### src/rtl/riscv_pkg.sv
// Shared definitions for the FPU hazard scoreboard: register index width,
// register-file selectors and the FDIV/FSQRT sequencer state encoding.
package riscv_pkg;

  localparam int unsigned REG_IDX_W = 5;

  localparam logic FILE_X = 1'b0;
  localparam logic FILE_F = 1'b1;

  typedef enum logic [1:0] {
    DIV_IDLE    = 2'd0,
    DIV_BUSY    = 2'd1,
    DIV_DONE    = 2'd2,
    DIV_WAIT_WB = 2'd3
  } div_state_e;

endpackage

### src/rtl/sb_regfile_bits.sv
// Busy bits for one register file: one set and one clear port per cycle,
// three source read ports plus a destination read port. HARD_ZERO pins entry 0 idle.
module sb_regfile_bits
  import riscv_pkg::*;
#(
  parameter int unsigned NREG      = 32,
  parameter bit          HARD_ZERO = 1'b0
) (
  input  logic                 clk,
  input  logic                 reset,
  input  logic                 set_en,
  input  logic [REG_IDX_W-1:0] set_idx,
  input  logic                 clr_en,
  input  logic [REG_IDX_W-1:0] clr_idx,
  input  logic [REG_IDX_W-1:0] rs1_idx,
  input  logic [REG_IDX_W-1:0] rs2_idx,
  input  logic [REG_IDX_W-1:0] rs3_idx,
  input  logic [REG_IDX_W-1:0] rd_idx,
  output logic [2:0]           rs_busy,
  output logic                 rd_busy
);

  logic [NREG-1:0] busy_q, busy_d;

  // Clear is applied first so a same-index set in the same cycle wins.
  always_comb begin
    busy_d = busy_q;
    if (clr_en) busy_d[clr_idx] = 1'b0;
    if (set_en && !(HARD_ZERO && (set_idx == '0))) busy_d[set_idx] = 1'b1;
  end

  always_ff @(posedge clk or posedge reset) begin
    if (reset) busy_q <= '0;
    else       busy_q <= busy_d;
  end

  assign rs_busy = {busy_q[rs3_idx], busy_q[rs2_idx], busy_q[rs1_idx]};
  assign rd_busy = busy_q[rd_idx];

endmodule

### src/rtl/fpu_hazard_scoreboard.sv
// Issue-side scoreboard for long-latency writes to x/f files plus FDIV/FSQRT sequencer.
// Optional stall cycle counter enabled by defining SB_STALL_CNT_EN.
module fpu_hazard_scoreboard
  import riscv_pkg::*;
#(
  parameter int unsigned NREG    = 32,
  parameter int unsigned DIV_LAT = 12,
  parameter int unsigned CNT_W   = 32
) (
  input  logic                 clk,
  input  logic                 reset,
  input  logic                 id_valid,
  input  logic [REG_IDX_W-1:0] id_rs1,
  input  logic [REG_IDX_W-1:0] id_rs2,
  input  logic [REG_IDX_W-1:0] id_rs3,
  input  logic [2:0]           id_src_f,
  input  logic [2:0]           id_src_use,
  input  logic [REG_IDX_W-1:0] id_rd,
  input  logic                 id_rd_f,
  input  logic                 id_reg_write,
  input  logic                 id_long,
  input  logic                 id_div,
  input  logic                 flush,
  input  logic                 wb_valid,
  input  logic [REG_IDX_W-1:0] wb_rd,
  input  logic                 wb_rd_f,
  output logic                 stall,
  output logic                 issue,
  output logic                 div_busy,
  output logic                 div_done
`ifdef SB_STALL_CNT_EN
  ,
  output logic [CNT_W-1:0]     stall_count
`endif
);

  localparam int unsigned DCNT_W = $clog2(DIV_LAT);

  logic [2:0] x_rs_busy, f_rs_busy;
  logic       x_rd_busy, f_rd_busy;
  logic       set_en;
  logic       raw, waw, strct;

  div_state_e             state_q, state_d;
  logic [DCNT_W-1:0]      cnt_q, cnt_d;
  logic [REG_IDX_W:0]     dest_q, dest_d;

  assign set_en = issue & id_long & id_reg_write;

  sb_regfile_bits #(.NREG(NREG), .HARD_ZERO(1'b1)) u_bits_x (
    .clk     (clk),
    .reset   (reset),
    .set_en  (set_en & (id_rd_f == FILE_X)),
    .set_idx (id_rd),
    .clr_en  (wb_valid & (wb_rd_f == FILE_X)),
    .clr_idx (wb_rd),
    .rs1_idx (id_rs1),
    .rs2_idx (id_rs2),
    .rs3_idx (id_rs3),
    .rd_idx  (id_rd),
    .rs_busy (x_rs_busy),
    .rd_busy (x_rd_busy)
  );

  sb_regfile_bits #(.NREG(NREG), .HARD_ZERO(1'b0)) u_bits_f (
    .clk     (clk),
    .reset   (reset),
    .set_en  (set_en & (id_rd_f == FILE_F)),
    .set_idx (id_rd),
    .clr_en  (wb_valid & (wb_rd_f == FILE_F)),
    .clr_idx (wb_rd),
    .rs1_idx (id_rs1),
    .rs2_idx (id_rs2),
    .rs3_idx (id_rs3),
    .rd_idx  (id_rd),
    .rs_busy (f_rs_busy),
    .rd_busy (f_rd_busy)
  );

  // Hazards are evaluated from registered state only; no WB bypass.
  always_comb begin
    raw = 1'b0;
    for (int unsigned s = 0; s < 3; s++) begin
      if (id_src_use[s]) raw = raw | (id_src_f[s] ? f_rs_busy[s] : x_rs_busy[s]);
    end
    waw   = id_reg_write & (id_rd_f ? f_rd_busy : x_rd_busy);
    strct = id_div & (state_q != DIV_IDLE);
    stall = ~reset & id_valid & ~flush & (raw | waw | strct);
    issue = ~reset & id_valid & ~flush & ~stall;
  end

  always_ff @(posedge clk or posedge reset) begin
    if (reset) begin
      state_q <= DIV_IDLE;
      cnt_q   <= '0;
      dest_q  <= '0;
    end else begin
      state_q <= state_d;
      cnt_q   <= cnt_d;
      dest_q  <= dest_d;
    end
  end

  always_comb begin
    state_d = state_q;
    cnt_d   = cnt_q;
    dest_d  = dest_q;
    unique case (state_q)
      DIV_IDLE: begin
        if (issue && id_div) begin
          state_d = DIV_BUSY;
          cnt_d   = DCNT_W'(DIV_LAT - 1);
          dest_d  = {id_rd_f, id_rd};
        end
      end
      DIV_BUSY: begin
        cnt_d = cnt_q - DCNT_W'(1);
        if (cnt_q == DCNT_W'(1)) state_d = DIV_DONE;
      end
      DIV_DONE: state_d = DIV_WAIT_WB;
      DIV_WAIT_WB: begin
        if (wb_valid && ({wb_rd_f, wb_rd} == dest_q)) state_d = DIV_IDLE;
      end
      default: state_d = DIV_IDLE;
    endcase
  end

  always_comb begin
    div_busy = (state_q != DIV_IDLE);
    div_done = (state_q == DIV_DONE);
  end

`ifdef SB_STALL_CNT_EN
  logic [CNT_W-1:0] stall_cnt_q, stall_cnt_d;

  always_comb begin
    stall_cnt_d = stall ? stall_cnt_q + CNT_W'(1) : stall_cnt_q;
  end

  always_ff @(posedge clk or posedge reset) begin
    if (reset) stall_cnt_q <= '0;
    else       stall_cnt_q <= stall_cnt_d;
  end

  assign stall_count = stall_cnt_q;
`else
  logic unused_cnt_w;
  assign unused_cnt_w = ^CNT_W;
`endif

endmodule
### config.mk
export PLATFORM = ihp-sg13g2
export DESIGN_NAME = fpu_hazard_scoreboard
export DESIGN_NICKNAME = d
export VERILOG_FILES = /design/src/rtl/riscv_pkg.sv /design/src/rtl/sb_regfile_bits.sv /design/src/rtl/fpu_hazard_scoreboard.sv
export SDC_FILE = /design/constraint.sdc
export NUM_CORES = 1
export LEC_CHECK = 0
export ABC_AREA = 0
export BUFFER_PORTS_ARGS = -buffer_cell sg13g2_buf_4
export CAP_MARGIN = 30
export CORE_MARGIN = 24
export CORE_UTILIZATION = 55
export CTS_BUF_LIST = sg13g2_buf_8
export CTS_CLUSTER_DIAMETER = 150
export DETAILED_ROUTE_END_ITERATION = 16
export GPL_TIMING_DRIVEN = 0
export PLACE_DENSITY = 0.83
export SYNTH_ARGS = -nofsm -noshare
export SYNTH_HDL_FRONTEND = slang
export SYNTH_SLANG_ARGS = --single-unit
### constraint.sdc
create_clock -name clk -period 3 [get_ports clk]
set_clock_uncertainty 0.05 [all_clocks]
set_input_delay 0.6 -clock clk [delete_from_list [all_inputs] [get_ports clk]]
set_output_delay 0.6 -clock clk [all_outputs]
set_load 0.02 [all_outputs]
After elaboration in Yosys (flattened, before gate mapping)
Index checks and enable logic that the tools add are counted.
W data, S select, Z words.
{"block": "op_classes", "add_sub_neg": 1, "n_lt_le_gt_ge": 7, "eq_ne": 8, "n_mux": 37, "bitwise_logic": 26, "reduce_logical": 13}
{"operator": "$mux W32", "count": 4}
{"operator": "$and A32 B32 Y32", "count": 2}
{"operator": "$or A32 B32 Y32", "count": 2}
{"operator": "$bmux W1 S5", "count": 8}
{"operator": "$not A32 Y32", "count": 1}
{"operator": "$lt A5 B6 Y1 const B", "count": 5}
{"operator": "$mux W1", "count": 17}
{"operator": "$and A1 B1 Y1", "count": 12}
{"operator": "$demux W1 S5", "count": 2}
{"operator": "$ge A5 B1 Y1 const B", "count": 2}
{"operator": "$pmux W2 S4", "count": 1}
{"operator": "$pmux W4 S2", "count": 1}
{"operator": "$eq A6 B6 Y1", "count": 1}
{"operator": "$mux W2", "count": 3}
{"operator": "$ne A2 B2 Y1 const B", "count": 3}
{"operator": "$logic_and A1 B1 Y1", "count": 5}
{"operator": "$logic_not A5 Y1", "count": 1}
{"operator": "$not A1 Y1", "count": 5}
{"operator": "$eq A2 B2 Y1 const B", "count": 2}
{"operator": "$eq A4 B1 Y1 const B", "count": 1}
{"operator": "$mux W4", "count": 1}
{"operator": "$or A1 B1 Y1", "count": 4}
{"operator": "$reduce_and A2 Y1", "count": 2}
{"operator": "$reduce_bool A2 Y1", "count": 2}
{"operator": "other kinds (5)", "count": 5}
{"block": "totals", "register_bits": 76, "input_bits": 41, "output_inout_bits": 4, "word_cells": 97}

Logic depth before layout (Yosys ltp)
Gate-level depths: netlist of the first run.
{"block": "logic_depth", "word_depth": 18, "ltp_mapped": 12, "ltp_nobuf": 7}

Hierarchy
From an unflattened synthesis of the first run, not the netlist that was laid out.
{"block": "hier_totals", "hier_cells": 687, "area_unflattened_um2": 11278.2}
{"mod": "sb_regfile_bits at u_bits_f", "n_inst": 1, "cells_per_inst": 321, "area_per_inst_um2": 5120.2, "seq_area_each_um2": 1567.6}
{"mod": "sb_regfile_bits at u_bits_x", "n_inst": 1, "cells_per_inst": 289, "area_per_inst_um2": 4842.6, "seq_area_each_um2": 1567.6}
{"mod": "fpu_hazard_scoreboard", "n_inst": 1, "cells_per_inst": 77, "area_per_inst_um2": 1315.4, "seq_area_each_um2": 587.9}

Worst setup path after synthesis of the first run
No wires, ideal clock.
{"block": "synth_timing", "path_kind": "input-to-output", "from": "input port id_rs3[2]", "to": "output port issue", "arrival_time_ns": 2.062, "t_required_ns": 2.350, "path_slack_ns": 0.288, "stages": 12, "path_buffers": 5, "path_cell_list": "buf_8 -> buf_16 -> mux4_1 -> mux4_1 -> mux2_1 -> and3_1 -> or4_1 -> or3_1 -> buf_4 -> buf_16 -> buf_16 -> nor2b_1"}
{"block": "synth_between", "elab_chain_cells": 10, "elab_cells_between_ends": 12, "cone_classes": "mux: 6; bitwise: 6"}
{"element": "start: declaration", "line_no": "fpu_hazard_scoreboard.sv:15", "text": "input logic [REG_IDX_W-1:0] id_rs3,"}
{"element": "$bmux W1 S5", "line_no": "sb_regfile_bits.sv:37", "text": "assign rs_busy = {busy_q[rs3_idx], busy_q[rs2_idx], busy_q[rs1_idx]};"}
{"element": "$mux W1 (implied by the code)", "line_no": "sb_regfile_bits.sv:37"}
{"element": "$mux W1 (*)", "line_no": "fpu_hazard_scoreboard.sv:84", "text": "if (id_src_use[s]) raw = raw | (id_src_f[s] ? f_rs_busy[s] : x_rs_busy[s]);"}
{"element": "$or A1 B1 Y1 (*)", "line_no": "fpu_hazard_scoreboard.sv:84"}
{"element": "$mux W1 (*)", "line_no": "fpu_hazard_scoreboard.sv:84"}
{"element": "$or A1 B1 Y1 (*) (2 in series)", "line_no": "fpu_hazard_scoreboard.sv:88", "text": "stall = ~reset & id_valid & ~flush & (raw | waw | strct);"}
{"element": "$and A1 B1 Y1 (*)", "line_no": "fpu_hazard_scoreboard.sv:88"}
{"element": "$not A1 Y1 (*)", "line_no": "fpu_hazard_scoreboard.sv:89", "text": "issue = ~reset & id_valid & ~flush & ~stall;"}
{"element": "$and A1 B1 Y1 (*)", "line_no": "fpu_hazard_scoreboard.sv:89"}
{"element": "end: declaration", "line_no": "fpu_hazard_scoreboard.sv:28", "text": "output logic issue,"}
Mark *: on every way between the ends. The rest lies on a longest branch, timed or not. The select of a mux whose other input is x is not followed.

Worst setup path in the final report of the first run
{"block": "layout_timing", "from": "input port id_rs1[0]", "to": "output port issue"}
{"block": "layout_between", "elab_chain_cells": 13, "elab_cells_between_ends": 15, "cone_classes": "mux: 8; bitwise: 7"}
{"element": "start: declaration", "line_no": "fpu_hazard_scoreboard.sv:13", "text": "input logic [REG_IDX_W-1:0] id_rs1,"}
{"element": "$bmux W1 S5", "line_no": "sb_regfile_bits.sv:37"}
{"element": "$mux W1 (implied by the code)", "line_no": "sb_regfile_bits.sv:37"}
{"element": "$mux W1 (*) (2 in series)", "line_no": "fpu_hazard_scoreboard.sv:84"}
{"element": "$or A1 B1 Y1", "line_no": "fpu_hazard_scoreboard.sv:84"}
{"element": "$mux W1 (*)", "line_no": "fpu_hazard_scoreboard.sv:84"}
{"element": "$or A1 B1 Y1", "line_no": "fpu_hazard_scoreboard.sv:84"}
{"element": "$mux W1 (*)", "line_no": "fpu_hazard_scoreboard.sv:84"}
{"element": "$or A1 B1 Y1 (*) (2 in series)", "line_no": "fpu_hazard_scoreboard.sv:88"}
{"element": "$and A1 B1 Y1 (*)", "line_no": "fpu_hazard_scoreboard.sv:88"}
{"element": "$not A1 Y1 (*)", "line_no": "fpu_hazard_scoreboard.sv:89"}
{"element": "$and A1 B1 Y1 (*)", "line_no": "fpu_hazard_scoreboard.sv:89"}
Marks and branches as above.

==> results by group, run 1 <==
STA
  • # setup viols final: 0
  • Tmin final: 2940 ps
  • Tcrit/Tclk final: 98.0%
  • RSZ-0062 raised after global routing: false
  • Pins over their fanout limit: 1
  • Slew HR: 71.6%
  • Fmax: 340 MHz
  • Max-slew violation count: 0
  • Final hold vios: 0
  • Worst-Margin Slew: 712 ps

Synthesis
  • XOR/XNOR Fraction of Synth Area: 0.924%
  • Post-synthesis simple-gate area fraction: 17.6%
  • Post-synthesis register bit count: 76
  • Post-Syn Area per Cell: 17.7 sq um
  • Syn Nets: 663
  • Yosys warnings: 1
  • Post-synthesis sequential area ratio: 33.9%
  • Compound-Gate Fraction of Synth Area: 13.8%
  • Synth Instances: 622
  • Mux cell area share after synthesis: 24.7%
  • Mapped Area: 11,000 sq um
  • Largest family of logic cells by synthesized area: multiplexers
  • Cell variety after synth: 34

Cells and area
  • Post-route cell area: 12,500 sq um
  • Share of layout cells above drive strength 1: 14.2%
  • FILL cells: 922
  • ANT cells: 0
  • Area growth, synth to finish: 13.7%
  • Nets: 773
  • Storage cell area: 3720 sq um
  • Multi-input logic area: 6300 sq um
  • Final core utilization: 65.1%

Critical path
  • Critical Path AT: 2290 ps
  • Worst endpoint required time: 2350 ps
  • Critical path capture point type: primary output
  • Worst setup path class: input pin to primary output
  • Setup crit start kind: input pin
  • Crit-path max FO: 8

Clocking
  • Clk buf depth: 2
  • Clock-pin slew on the worst setup and hold paths: 30 ps
  • Htree depth: 4
  • # clock sinks: 76
  • CTS root buf: buf_8
  • Clock Latency Late Sink: 230 ps
  • TritonCTS clock tree: done
  • Cts bufs inserted: 17

Place
  • Cell Area, Placed: 11,800 sq um
  • Post-DP HPWL: 22,200 um
  • I/O Buffers: 26
  • Placer Congestion: 0.566

GRT
  • Metal2 Usage GRT: 24.5%
  • Total GRT Usage: 10.7%
  • Initial antenna violation count: 0
  • Metal3 Use GR: 16.6%
  • Largest net degree at the start of global routing: 17
  • Total grt overflow: 0
  • First-pass GRT wire length: 43,000 um
  • Metal4 Use GR: 2.31%
  • Number of global-route vias before repair: 5,854
  • Busiest grt layer: Metal2

Die
  • IO Count: 45
  • Die area: 35,900 sq um
  • Initial Util: 57.3%
  • Die Span X: 189 um
  • Tap Cells: 0
  • Vert. Die Dim: 189 um
  • Core area: 19,200 sq um
  • Row Count: 36

Routing
  • Post-DR vias/cell: 8.40
  • Initial DRC Count: 644
  • Post-route ant nets: 0
  • Pre-antenna DRT Iters: 4
  • Vias: 6,162
  • Routed wire length: 28,900 um
  • Drt drc: 0
  • WL/cell: 39.4 um

Outcome
  • Status: finished with violations
  • Failing checks: fanout limit

Power and ir drop
  • Sw Ratio: 22.0%
  • Psw: 638 uW
  • Static Leak: 0.507 uW
  • Maximum vdd drop: 3390 uV
  • PwrDens: 231 nW/um^2
  • Int Power: 2250 uW
  • Clock power frac: 24.1%
  • Combinational share of power: 23.3%
  • Power Total: 2890 uW
  • Flop pwr share: 52.7%

Worst hold path
  • Worst Hold Class: register to register

Job
  • Max-Cap Viols: 0
## logic make-up after synthesis
family / Yosys count
AOI/OAI and AO/OA: 160
DFF: 76
xor gates and xnor gates: 7
muxes: 87
and+or+nand+nor: 211
buffers and inverters: 81
## Yosys cell counts, drive strengths merged
cell type  instances  area (sq um)
or2                2          18.1
dfrbpq            76          3720
inv               14          76.2
nand4              6          65.3
buf               67           922
xor2               3          43.5
mux4              57          2170
or3                2          25.4
or4                3          43.5
a21oi              4          36.3
nor2              19           142
a21o               1          12.7
and2               8          72.6
a22oi              6          65.1
nor4              10           109
nor3              16           152
nand2b            12           109
xnor2              4          58.1
nand3b             5          63.5
nand2             23           167
o21ai            139          1260
nor2b             21           194
a221oi            10           145
nand3             80           726
mux2              30           544
and4               1          14.5
and3               3          38.1
## per-stage QoR
stage | setup WS [ps] | TNS (ps) | instances | hold WS [ps]
finish | 59.7 | 0 | 734 | 270
global route | 3.59 | 0 | 734 | 296
CTS | 9.65 | 0 | 733 | 272
detailed placement | -1100 | -24210 | 703 | 258
global placement | 1.12 | 0 | 648 | 268
floorplan | 288 | 0 | 622 | 232
## worst paths after layout
path	from	end	slack (ps)	cells after the start
max	id_rs1[0]	issue	60	14
min	u_bits_x.busy_q[0]	u_bits_x.busy_q[0]	270	2
max reg2reg	u_bits_x.busy_q[5]	u_bits_f.busy_q[20]	530	12
min reg2reg	u_bits_x.busy_q[0]	u_bits_x.busy_q[0]	270	2
max in group asynchronous	reset	u_bits_x.busy_q[15]	1230	7
min in group asynchronous	reset	u_bits_x.busy_q[31]	810	4
## repair_timing
item                       CTS  global route
setup buffers               12             2
gates cloned                 0             0
setup endpoints to repair   44             9
hold buffers                 0             0
resized for setup           44            14
pin swaps                    8             7
## registers in the layout, summed over array words and instances (netlist names)
register	flops
cnt_q	4
u_bits_x.busy_q	32
u_bits_f.busy_q	32
dest_q	6
state_q	2
## cell usage in the layout (no fill, tap or decap)
cell / Yosys / layout
a22oi_1: 6 / 6
and3_1: 3 / 3
buf_4: 10 / 39
nor4_2: 0 / 1
a21oi_1: 4 / 4
or4_1: 3 / 3
buf_1: 33 / 77
nand2b_1: 12 / 12
and4_1: 1 / 1
nand4_1: 6 / 6
nor4_1: 10 / 9
o21ai_1: 139 / 139
and2_1: 8 / 8
mux2_1: 30 / 30
a21o_1: 1 / 1
buf_16: 8 / 10
buf_8: 2 / 25
nand2_1: 23 / 23
or2_1: 2 / 2
buf_2: 14 / 24
xor2_1: 3 / 3
nor3_1: 15 / 15
nor2_2: 1 / 1
dfrbpq_1: 76 / 76
mux4_1: 57 / 57
xnor2_1: 4 / 4
nor2b_1: 20 / 18
nand3b_1: 5 / 5
nor3_2: 1 / 1
nand3_1: 80 / 80
nor2b_2: 1 / 3
a221oi_1: 10 / 10
or3_1: 2 / 2
inv_1: 14 / 18
nor2_1: 18 / 18
## critical path: stages
cell and delay, ps:
buf_4 90, buf_8 100, buf_4 120, buf_8 100
mux4_1 140, a221oi_1 180, a221oi_1 120, or4_1 250
or3_1 190, buf_8 100, buf_16 70, buf_16 70
nor2b_2 60, buf_8 90
## layout make-up
type / instances / share of cell area, %
Multi-Input combinational cell: 465 / 50.4
Timing Repair Buffer: 94 / 9.08
Clock inverter: 4 / 0.174
Clock buffer: 17 / 3.21
Buffer: 64 / 6.79
Inverter: 14 / 0.609
Sequential cell: 76 / 29.8
## per-layer routing
metal / wire (um) / up-vias
Metal1: - / 2698
Metal2: 12300 / 2924
Metal3: 12800 / 494
Metal4: 3440 / 46
Metal5: 399 / -
## power by group through the flow
stage / Clock, uW / Combinational (uW) / Sequential [uW]
after detailed placement: 0 / 640 / 1530
after global placement: 0 / 580 / 1540
after global routing: 736 / 712 / 1530
after floorplan: 0 / 469 / 1520
after CTS: 701 / 661 / 1520
final: 696 / 673 / 1520
No activity file was read; power rests on OpenSTA's default activity.
==> run 2, diff against run 1 <==
--- a/config.mk
+++ b/config.mk
@@ -14,7 +14,7 @@
 export CTS_CLUSTER_DIAMETER = 150
 export DETAILED_ROUTE_END_ITERATION = 16
 export GPL_TIMING_DRIVEN = 0
-export PLACE_DENSITY = 0.83
+export PLACE_DENSITY = 0.76
 export SYNTH_ARGS = -nofsm -noshare
 export SYNTH_HDL_FRONTEND = slang
 export SYNTH_SLANG_ARGS = --single-unit
==> run 2 against run 1 <==
Effect of this change:
- the flow still finishes with violations (fanout limit)
- maximum frequency shrank 0.34%
- final cell count grew 0.68%
- clock power is essentially flat
- critical path depth is the same
- non-clock buffer count grew 5
- sequential power is essentially flat
- core utilization grew 0.68 points
- via count shrank 2.4%
- cell area grew 1.0%
- worst setup slack lost 10 ps
- largest power group unchanged
==> results by group, run 2 (synthesis gave the netlist of run 1 again) <==
Die
  • IO Count: 45 (unchanged)
  • Die Span X: 189 um (unchanged)
  • Vert. Die Dim: 189 um (unchanged)
  • Tap Cells: 0 (unchanged)
  • Die area: 35,900 sq um (unchanged)
  • Row Count: 36 (unchanged)
  • Core area: 19,200 sq um (unchanged)
  • Initial Util: 57.3% (unchanged)

STA
  • # setup viols final: 0 (unchanged)
  • Final hold vios: 0 (unchanged)
  • Pins over their fanout limit: 1 (unchanged)
  • Fmax: 339 MHz (-0.34%)
  • Tmin final: 2950 ps (+10.1 ps)
  • Sum Neg Setup Slack: 0 ps (unchanged)
  • Max-slew violation count: 0 (unchanged)
  • Tcrit/Tclk final: 98.3% (+0.34 points)
  • Worst-Margin Slew: 715 ps (+2.33 ps)
  • Slew HR: 71.5% (-0.093 points)

Outcome
  • Status: finished with violations
  • Failing checks: fanout limit

GRT
  • Initial antenna violation count: 0 (unchanged)
  • Largest net degree at the start of global routing: 17 (unchanged)
  • Total grt overflow: 0 (unchanged)
  • Number of global-route vias before repair: 5,863 (+0.15%)
  • Total GRT Usage: 11.0% (+0.30 points)
  • First-pass GRT wire length: 43,800 um (+1.8%)

Place
  • Post-DP HPWL: 22,200 um (-0.11%)
  • Placer Congestion: 0.545 (-3.7%)
  • I/O Buffers: 26 (unchanged)
  • Cell Area, Placed: 11,800 sq um (about the same)

Routing
  • WL/cell: 39.8 um (+0.84%)
  • Post-route ant nets: 0 (unchanged)
  • Initial DRC Count: 629 (-2.3%)
  • Routed wire length: 29,400 um (+1.5%)
  • Post-DR vias/cell: 8.14 (-3.0%)
  • Pre-antenna DRT Iters: 4 (unchanged)
  • Drt drc: 0 (unchanged)
  • Vias: 6,017 (-2.4%)

Cells and area
  • Area growth, synth to finish: 14.9%
  • FILL cells: 892 (-3.3%)
  • Commonest non-fill, non-tap cell in the layout: o21ai_1
  • Regs by FF count: u_bits_f.busy_q x32, u_bits_x.busy_q x32, dest_q x6
  • Post-route cell area: 12,600 sq um (+1.0%)
  • ANT cells: 0 (unchanged)
  • Nets: 778 (+0.65%)
  • Highest-count cells in the layout ignoring fill and taps: o21ai_1 (139), nand3_1 (80), buf_1 (78)
  • Share of layout cells above drive strength 1: 14.6% (+0.45 points)

Critical path
  • FF-to-FF path depth: 11 (-1)
  • Worst path cell trace: buf_8 > buf_16 > buf_16 > buf_8 > mux4_1 > mux4_1 > mux2_1 > and3_1 > or4_1 > or3_1 > buf_16 > buf_16 > nor2b_1 > buf_4
  • Critical path capture point type: primary output
  • Crit-path max FO: 6 (-2)
  • Slowest CP cell: or4_1
  • Worst setup path class: input pin to primary output
  • Critical Path AT: 2300 ps (about the same)
  • Reg2reg end: u_bits_f.busy_q[2]
  • Setup crit start kind: input pin
  • R2R setup slack: 510 ps (-20 ps)
  • CP peak stage delay: 270 ps (+20 ps)
  • Most common cell on crit path: buf_16
  • Worst endpoint required time: 2350 ps (about the same)
  • RR Startpoint: u_bits_x.busy_q[25]

Worst hold path
  • HP Start: u_bits_x.busy_q[0]
  • Worst Hold Class: register to register
  • Worst Hold Depth: 2 (unchanged)
  • End of the worst hold path: u_bits_x.busy_q[0]

Clocking
  • Cts bufs inserted: 17 (unchanged)
  • Clock-pin slew on the worst setup and hold paths: 30 ps (about the same)
  • CTS root buf: buf_8
  • # clock sinks: 76 (unchanged)
  • Htree depth: 4 (unchanged)
  • Clk buf depth: 2 (unchanged)
  • TritonCTS clock tree: done
  • Clock Latency Late Sink: 230 ps (about the same)

Power and ir drop
  • PwrDens: 229 nW/um^2 (-0.93%)
  • Maximum vdd drop: 3180 uV (-6.4%)
  • Static Leak: 0.506 uW (-0.12%)

Job
  • Max-Cap Viols: 0 (unchanged)
-- run 2: changes by cell type in the layout (fill, tap and decap cells not counted) --
cell | before | now
nor2_2 | 1 | 2
buf_8 | 25 | 26
buf_2 | 24 | 25
buf_1 | 77 | 78
nor2b_1 | 18 | 19
buf_16 | 10 | 12
nor2b_2 | 3 | 2
nor2_1 | 18 | 17
-- run 2: power by group --
part / internal (uW) / total (uW) / switching [uW]
clock: 416 / 694 / 278
sequential: 1480 / 1520 / 42.3
combinational: 359 / 678 / 319
-- run 2: final cells by class --
type | count | area [sq um] | area share [%]
timing repair buffer | 100 | 1300 | 10.3
inverter | 14 | 76.2 | 0.603
clock inverter | 4 | 21.8 | 0.172
buffer | 63 | 811 | 6.42
multi-input combinational | 465 | 6300 | 49.8
clock buffer | 17 | 401 | 3.17
sequential | 76 | 3720 | 29.5
-- run 2: per-stage QoR --
stage	total power (uW)	cells	utilization (%)	setup WS, ps	hold slack [ps]
6_report	2900	739	65.8	49.6	278
5_1_grt	2990	739	65.8	-11.5	292
4_1_cts	2890	735	65.2	22.3	273
3_5_place_dp	2180	702	61.3	-1110	262
3_3_place_gp	2120	648	59.2	-2.58	267
2_1_floorplan	1990	622	-	288	232
-- run 2: worst max path at each step --
stage / start / endpoint / slack [ps] / depth (start not counted)
6_report: id_rs3[0] / issue / 50 / 14
5_1_grt: id_rd[4] / stall / -10 / 15
4_1_cts: id_rs3[0] / issue / 20 / 14
3_5_place_dp: id_rs1[0] / stall / -1110 / 17
3_3_place_gp: id_rs1[1] / issue / -3 / 13
2_1_floorplan: id_rs3[2] / issue / 290 / 12
-- run 2: routing by layer --
layer   track usage (%)  up-vias  wire length [um]
Metal1                -     2706                 -
Metal2             25.9     2861             13000
Metal3             17.0      423             13100
Metal4             1.95       27              3120
Metal5            0.165        -               218
-- run 2: critical path: cells and delay by family --
| kind | cells | cell delay (ps) |
|---|---|---|
| and+or+nand+nor | 4 | 650 |
| buffers and inverters | 7 | 550 |
| muxes | 3 | 500 |
-- run 2: what timing repair did --
| item | 4_1_cts | 5_1_grt |
|---|---|---|
| gates resized for setup | 45 | 21 |
| hold buffers | 0 | 0 |
| pin swaps | 9 | 9 |
| gates cloned | 0 | 0 |
| setup buffers | 14 | 6 |
| endpoints found under the setup margin | 43 | 18 |
==> run 3, diff against run 2 <==
==> constraint.sdc (replaced) <==
create_clock -name clk -period 3 [get_ports clk]
set_clock_uncertainty 0.05 [all_clocks]
set_input_delay 0.6 -clock clk [delete_from_list [all_inputs] [get_ports clk]]
set_output_delay 0.6 -clock clk [all_outputs]
set_load 0.005 [all_outputs]
==> run 3 against run 2 <==
Effect of this change:
- the flow still finishes with violations (fanout limit)
- cell area down 0.33%
- core utilization down 0.22 points
- final cell count unchanged
- global-route usage unchanged
- total power down 0.34%
- clock-buffer cell count unchanged
- clock power about the same
- die area unchanged
- largest power group unchanged
==> results by group, run 3 (synthesis gave the netlist of run 1 again) <==
Die
  • Die area: 35,900 sq um (unchanged)
  • IO Count: 45 (unchanged)
  • Core area: 19,200 sq um (unchanged)
  • Row Count: 36 (unchanged)
  • Initial Util: 57.3% (unchanged)
  • Die Span X: 189 um (unchanged)
  • Tap Cells: 0 (unchanged)
  • Vert. Die Dim: 189 um (unchanged)

Place
  • Dpl ws: -1100 ps (+12.7 ps)
  • Post-DP HPWL: 22,200 um (unchanged)
  • Placer Congestion: 0.545 (unchanged)
  • I/O Buffers: 26 (unchanged)
  • Cell Area, Placed: 11,800 sq um (unchanged)

Routing
  • Drt drc: 0 (unchanged)
  • Post-DR vias/cell: 8.15 (+0.13%)
  • Initial DRC Count: 659 (+4.8%)
  • Metal2 WL: 13,000 um (+0.32%)
  • Post-route ant nets: 0 (unchanged)
  • Top Layer Used: Metal5
  • Metal4 wire len: 3130 um (+0.35%)
  • Pre-antenna DRT Iters: 4 (unchanged)
  • Vias: 6,025 (+0.13%)
  • WL/cell: 39.8 um (about the same)
  • WL Metal3: 13,100 um (+0.20%)
  • Routed wire length: 29,400 um (about the same)

Outcome
  • Failing checks: fanout limit
  • Status: finished with violations

STA
  • Max-slew violation count: 0 (unchanged)
  • Tmin final: 2950 ps (+2.61 ps)
  • Pins over their fanout limit: 1 (unchanged)
  • Min setup slack post-route: 47.0 ps (-2.61 ps)
  • Final hold vios: 0 (unchanged)
  • # setup viols final: 0 (unchanged)
  • Min Hold Slack: 278 ps (+0.640 ps)
  • Slew HR: 69.4% (-2.1 points)
  • Worst-Margin Slew: 767 ps (+51.9 ps)
  • Fmax: 339 MHz (about the same)
  • Tcrit/Tclk final: 98.4% (about the same)

Cells and area
  • Share of layout cells above drive strength 1: 14.5% (-0.14 points)
  • ANT cells: 0 (unchanged)
  • Area growth, synth to finish: 14.5%
  • Post-route cell area: 12,600 sq um (-0.33%)
  • Storage cell area: 3720 sq um (unchanged)
  • Multi-input logic area: 6300 sq um (unchanged)
  • Regs by FF count: u_bits_f.busy_q x32, u_bits_x.busy_q x32, dest_q x6
  • FILL cells: 899 (+0.78%)
  • Final core utilization: 65.6% (-0.22 points)
  • Nets: 778 (unchanged)
  • Commonest non-fill, non-tap cell in the layout: o21ai_1
  • Highest-count cells in the layout ignoring fill and taps: o21ai_1 (139), nand3_1 (80), buf_1 (79)

Critical path
  • RR Startpoint: u_bits_x.busy_q[25]
  • Critical path capture point type: primary output
  • Worst path cell trace: buf_8 > buf_16 > buf_16 > buf_2 > mux4_1 > mux4_1 > mux2_1 > and3_1 > or4_1 > or3_1 > buf_16 > buf_16 > nor2b_1 > buf_4
  • Worst setup path class: input pin to primary output
  • CP peak stage delay: 270 ps (about the same)
  • Crit-path max FO: 6 (unchanged)
  • Slowest CP cell: or4_1
  • Most common cell on crit path: buf_16
  • Setup crit start kind: input pin
  • Worst setup startpoint: id_rs3[0]
  • Critical Path AT: 2300 ps (about the same)
  • Worst endpoint required time: 2350 ps (about the same)

Clocking
  • CTS root buf: buf_8
  • Clock-pin slew on the worst setup and hold paths: 30 ps (about the same)
  • Htree depth: 4 (unchanged)
  • Clock Latency Late Sink: 230 ps (about the same)
  • Clk buf depth: 2 (unchanged)
  • Cts bufs inserted: 17 (unchanged)
  • TritonCTS clock tree: done
  • Hold-fix buffers, CTS: 0 (unchanged)
  • # clock sinks: 76 (unchanged)

Power and ir drop
  • Static Leak: 0.507 uW (+0.11%)
  • PwrDens: 229 nW/um^2 (about the same)
  • Maximum vdd drop: 3160 uV (-0.50%)

Job
  • Max-Cap Viols: 0 (unchanged)

Worst hold path
  • Worst Hold Class: register to register
  • HP Start: u_bits_x.busy_q[0]

GRT
  • Largest net degree at the start of global routing: 17 (unchanged)
  • Total grt overflow: 0 (unchanged)
  • Number of global-route vias before repair: 5,863 (unchanged)
  • Total GRT Usage: 11.0% (unchanged)
  • First-pass GRT wire length: 43,800 um (unchanged)
  • Initial antenna violation count: 0 (unchanged)
run 3: area by class of cell:
type / instances / share of cell area, %
clock inverters: 4 / 0.173
inverters: 14 / 0.605
flip-flops and latches: 76 / 29.6
clock buffers: 17 / 3.18
plain buffers: 63 / 6.44
repair buffers: 100 / 10.0
multi-input cells: 465 / 50.0
run 3: worst max-delay path: cells and delay by family:
kind	cells	cell delay, ps
buf+inv	7	550
simple gates	4	650
mux	3	500
run 3: worst paths after layout:
kind                                  endpoint  slack, ps  cells after the start
max                                      issue         50                     14
min                         u_bits_x.busy_q[0]        280                      2
max reg2reg                 u_bits_f.busy_q[2]        490                     11
min reg2reg                 u_bits_x.busy_q[0]        280                      2
max in group asynchronous  u_bits_f.busy_q[24]       1660                      5
min in group asynchronous  u_bits_x.busy_q[30]        830                      4
run 3: per-layer routing:
metal   vias to the layer above  track usage, %
Metal5                        -           0.165
Metal4                       16            1.95
Metal3                      452            17.0
Metal1                     2708               -
Metal2                     2849            25.9
run 3: through the flow:
stage	total power, uW	cells	setup TNS, ps
4_1_cts	2880	735	0
5_1_grt	2980	739	-12.9
3_3_place_gp	2110	648	0
2_1_floorplan	1990	622	0
3_5_place_dp	2170	702	-22580
6_report	2890	739	0
run 3: repair_timing:
action	in CTS	in global routing
gates resized for setup	45	15
hold endpoints to repair	0	0
setup buffers	14	6
pin swaps	9	8
setup endpoints to repair	43	18
cloned	0	0
run 3: power breakdown:
group	total (uW)	internal (uW)	switching, uW
combinational	667	357	310
sequential	1520	1480	41.8
clock	695	416	279
